## src/rtl/fetch_stage.sv

```systemverilog
// Instruction fetch stage: PC register with redirect/stall handling and the IF/ID pipeline register.
// Also keeps a sticky misaligned-target flag and a count of instructions handed to decode.
module fetch_stage #(
   parameter int ADDR_SIZE = 32,
   parameter int MEM_WIDTH = 32,
   parameter logic [ADDR_SIZE-1:0] RESET_PC = 32'h0000_0000
) (
   input  logic                 clk,
   input  logic                 rst,
   input  logic                 stall,
   input  logic                 flush,
   input  logic [1:0]           pc_src,
   input  logic [ADDR_SIZE-1:0] branch_target,
   input  logic [ADDR_SIZE-1:0] jump_target,
   output logic [ADDR_SIZE-1:0] Instruction_addr,
   input  logic [MEM_WIDTH-1:0] Instruction_Data,
   output logic [MEM_WIDTH-1:0] IF_ID_Instruction,
   output logic [ADDR_SIZE-1:0] IF_ID_PC_plus4,
   output logic                 IF_ID_valid,
   output logic                 align_err,
   output logic [31:0]          fetch_count
);

   logic [ADDR_SIZE-1:0] pc;
   logic [ADDR_SIZE-1:0] pc_plus4;
   logic [ADDR_SIZE-1:0] target;
   logic                 redirect;
   logic                 misaligned;
   logic                 load_if_id;

   // pc_src 11 deliberately falls through to sequential fetch, like 00.
   always_comb begin
      redirect   = (pc_src == 2'b01) || (pc_src == 2'b10);
      target     = (pc_src == 2'b01) ? branch_target : jump_target;
      misaligned = redirect && (target[1:0] != 2'b00);
      pc_plus4   = pc + ADDR_SIZE'(4);
      load_if_id = !flush && !stall;
   end

   assign Instruction_addr = pc;

   // A redirect overrides stall so a taken branch is never lost behind a hazard hold.
   always_ff @(posedge clk or posedge rst) begin
      if (rst) begin
         pc <= RESET_PC;
      end else if (redirect) begin
         pc <= {target[ADDR_SIZE-1:2], 2'b00};
      end else if (!stall) begin
         pc <= pc_plus4;
      end
   end

   always_ff @(posedge clk or posedge rst) begin
      if (rst) begin
         IF_ID_Instruction <= '0;
         IF_ID_PC_plus4    <= '0;
         IF_ID_valid       <= 1'b0;
      end else if (flush) begin
         IF_ID_Instruction <= '0;
         IF_ID_PC_plus4    <= '0;
         IF_ID_valid       <= 1'b0;
      end else if (!stall) begin
         IF_ID_Instruction <= Instruction_Data;
         IF_ID_PC_plus4    <= pc_plus4;
         IF_ID_valid       <= 1'b1;
      end
   end

   always_ff @(posedge clk or posedge rst) begin
      if (rst) begin
         align_err   <= 1'b0;
         fetch_count <= '0;
      end else begin
         if (misaligned) begin
            align_err <= 1'b1;
         end
         if (load_if_id) begin
            fetch_count <= fetch_count + 32'd1;
         end
      end
   end

endmodule

```

## config.mk

```make
export PLATFORM = asap7
export DESIGN_NAME = fetch_stage
export DESIGN_NICKNAME = d
export VERILOG_FILES = /design/src/rtl/fetch_stage.sv
export SDC_FILE = /design/constraint.sdc
export NUM_CORES = 1
export LEC_CHECK = 0
export CORE_UTILIZATION = 64
export CORNER = WC
export DETAILED_ROUTE_END_ITERATION = 8
export DONT_BUFFER_PORTS = 1
export MAX_ROUTING_LAYER = M5
export PLACE_DENSITY = 0.86
export SLEW_MARGIN = 10
export SYNTH_ARGS = -nofsm -noshare
export SYNTH_HDL_FRONTEND = slang
export SYNTH_SLANG_ARGS = --single-unit
```

## constraint.sdc

```tcl
# times in ps, capacitances in fF
create_clock -name clk -period 900 [get_ports clk]
set_clock_uncertainty 15 [all_clocks]
set_input_delay 135 -clock clk [delete_from_list [all_inputs] [get_ports clk]]
set_output_delay 135 -clock clk [all_outputs]
set_load 1 [all_outputs]
```

==> summary.md <==
| Metric | Value |
|---|---|
| Status | finished clean |
| Full die area | 222 um^2 |
| Cells after synthesis | 778 |
| Switch share | 0.317 |
| Dpl ws | 288 ps |
| Highest Signal Layer | M5 |
| Clk slew on worst S/H paths | 23 ps |
| Synth Area per Inst | 0.137 um^2 |
| Worst vdd ir | 1.19 mV |
| Routability congestion estimate from global placement | 0.642 |
| DRT Pass-1 Iters | 4 |
| Share of layout cells above drive strength 1 | 0.240 |
| Root buf cell | BUFx4 |
| Clock latency on the worst-skew pair | 124 ps |
| Starting Density | 0.652 |
| Cell area after synthesis | 106 um^2 |
| RSZ-0062 raised after global routing | false |
| GRT overflow | 0 |
| M4 WL | 376 um |
| Fmax | 1.60 GHz |
| TritonCTS clock tree | done |
| ANT nets after route | 0 |
| Post-CTS Setup Bufs | 0 |
| Combinational share of power | 0.209 |
| TNS Setup | 0 ps |
| Residual DRC count | 0 |
| Row cnt | 47 |
| Hold-fix buffers, CTS | 2 |
| Internal power | 233 uW |
| Die X | 14.9 um |
| Clock share of power | 0.404 |
| Psw | 109 uW |
| Die Y | 14.9 um |
| Clock sinks | 127 |
| ANT cells | 0 |
| H-tree depth | 4 |
| Final HPWL DP | 1.75 mm |
| CP Class | reg -> reg |
| Vias post-DR | 7,680 |
| Worst Hold Class | in -> reg |
| P per Cell Area | 2930 nW/um^2 |
| Max_cap viols | 0 |
| Largest net degree at the start of global routing | 82 |
| Clk buf depth | 2 |
| Synthesis-to-layout area growth | 9.90% |
| Worst path arrival time | 694 ps |
| Max-slew violation count | 0 |
| Rel. slew slack | 0.173 |
| WL M2 | 722 um |
| Overall routing resource usage | 0.170 |
| Register area share after synthesis | 0.453 |
| First-pass GRT wire length | 3.73 mm |
| Final worst path period share | 0.693 |
| Main synth FF type | DFFASRHQNx1 |
| Worst-Margin Slew | 265 ps |
| Startpoint types | flop |
| Critical path required time | 970 ps |
| Cell Count, Final, Fillers Out | 989 |
| CORE AREA | 163 um^2 |
| Top Ports | 232 |
| Leakage | 1070 nW |
| Final hold vios | 0 |
| Placed insts | 946 |
| Final wirelength | 2.39 mm |
| Crit end category | flop |
| Vias per cell | 7.77 |
| Setup violators final | 0 |
| Vias in the first global route | 7,099 |
| #FFs+latches synth | 127 |
| Crit path time final | 624 ps |
| Synth async-reset ratio | 1.00 |
| Cts bufs inserted | 17 |
| Nets | 984 |
| Post-CTS resize count | 0 |
| Setup WS post-layout | 276 ps |
| IO Port Bufs | 0 |
| Flop pwr share | 0.387 |
| Worst-path fanout max | 13 |
| DR WL M3 | 1.16 mm |
| Wire per inst | 2.42 um |
| Yosys warns | 1 |
| DR iter-0 viols | 208 |
| Library cells used by synthesis | 32 |
-- Yosys cell counts (2+ instances only) --
| library cell | number | area [um^2] |
|---|---|---|
| INVx1 | 139 | 6.08 |
| AND5x1 | 2 | 0.233 |
| AO221x1 | 12 | 1.75 |
| AOI22x1 | 35 | 5.10 |
| AND2x2 | 97 | 8.49 |
| OAI21x1 | 22 | 2.57 |
| XOR2x2 | 2 | 0.321 |
| NOR2x1 | 9 | 0.787 |
| NOR3x1 | 5 | 0.802 |
| OA21x2 | 18 | 1.84 |
| OA211x2 | 4 | 0.467 |
| XNOR2x2 | 21 | 3.37 |
| BUFx2 | 54 | 3.94 |
| XNOR2x1 | 4 | 0.700 |
| AO32x1 | 14 | 1.63 |
| OR5x1 | 14 | 1.63 |
| AND4x1 | 2 | 0.204 |
| AO22x1 | 8 | 1.05 |
| AO21x1 | 66 | 5.77 |
| DFFASRHQNx1 | 127 | 48.1 |
| OA22x2 | 5 | 0.729 |
| AND3x1 | 13 | 1.14 |
| OR4x1 | 18 | 1.84 |
| AOI21x1 | 3 | 0.350 |
| OR3x1 | 35 | 3.06 |
| NAND2x1 | 24 | 2.10 |
| BUFx3 | 2 | 0.175 |
| OR2x2 | 19 | 1.66 |
-- flip-flops by register name, indices dropped and copies added (netlist names) --
| name | cells |
|---|---|
| IF_ID_Instruction | 32 |
| fetch_count | 32 |
| IF_ID_PC_plus4 | 31 |
| Instruction_addr | 30 |
| IF_ID_valid | 1 |
| align_err | 1 |
-- logic make-up after synthesis --
logic type,after synthesis,synth area share
AOI/OAI and AO/OA,189,0.203
buffers and inverters,195,0.0958
xor gates and xnor gates,27,0.0413
other,2,0.000823
DFF,127,0.453
and+or+nand+nor,238,0.206
-- metrics by stage --
step	hold WS [ps]	total power [mW]	instance area, um^2	util
after floorplan	77.7	0.198	112	-
after global placement	82.0	0.202	111	0.680
after detailed placement	83.5	0.204	111	0.680
after CTS	0.285	0.342	116	0.712
after global routing	0.329	0.352	117	0.717
final	4.93	0.342	117	0.717
-- final cells by class --
| type | count | area, um^2 |
|---|---|---|
| Clock buffer | 26 | 4.68 |
| Clock inverter | 6 | 0.525 |
| Fill cell | 813 | 46.2 |
| Inverter | 139 | 6.15 |
| Multi-Input combinational cell | 454 | 47.9 |
| Sequential cell | 127 | 48.1 |
| Tap cell | 94 | 2.74 |
| Tie cell | 129 | 5.64 |
| Timing Repair Buffer | 14 | 1.06 |
-- worst max-delay path, stage by stage, from the launching register on --
cell	delay, ps
DFFASRHQNx1	133
OR3x1	113
OR5x1	131
OR5x1	117
AO21x1	50
AOI22x1	23
-- routing by layer --
layer  vias up  global-route usage
M4         157              0.0587
M1        2657                   -
M2        4080               0.279
M3         786               0.258
M5           0              0.0457
M6           0                   -
M7           -                   -
-- worst paths after layout --
kind	to	depth (start not counted)	start	slack, ps
setup / recovery	Instruction_addr[20]	5	Instruction_addr[2]	276
hold / removal	Instruction_addr[16]	2	branch_target[16]	5
setup reg to reg	Instruction_addr[20]	5	Instruction_addr[2]	276
hold reg to reg	Instruction_addr[31]	1	Instruction_addr[31]	83
max in group asynchronous	fetch_count[29]	2	rst	618
min in group asynchronous	fetch_count[12]	1	rst	26
-- power groups by stage --
stage | Sequential, mW | Clock [mW] | Combinational (mW)
floorplan | 0.130 | 0 | 0.0676
global placement | 0.133 | 0 | 0.0692
detailed placement | 0.134 | 0 | 0.0702
CTS | 0.132 | 0.139 | 0.0708
global route | 0.134 | 0.143 | 0.0754
finish | 0.132 | 0.138 | 0.0716
-- cells in the final DEF, fill, tap and decap left out, types with 3 or more instances in the layout --
cell type / synthesis / layout
BUFx10: 0 / 21
OR5x1: 14 / 14
DFFASRHQNx1: 127 / 127
OA21x2: 18 / 18
AO221x1: 12 / 12
AOI21x1: 3 / 3
AOI22x1: 35 / 35
AND2x2: 97 / 97
OA211x2: 4 / 4
OA22x2: 5 / 5
NOR2x1: 9 / 9
AND3x1: 13 / 13
AO22x1: 8 / 8
OR4x1: 18 / 18
OR2x2: 19 / 19
NOR3x1: 5 / 5
BUFx2: 54 / 17
XNOR2x1: 4 / 4
AO21x1: 66 / 66
INVx1: 139 / 136
OAI21x1: 22 / 22
TIEHIx1: 1 / 127
INVx4: 0 / 5
AO32x1: 14 / 14
OR3x1: 35 / 35
NAND2x1: 24 / 24
XNOR2x2: 21 / 21
Note: power is estimated with default switching activity, not from simulation.
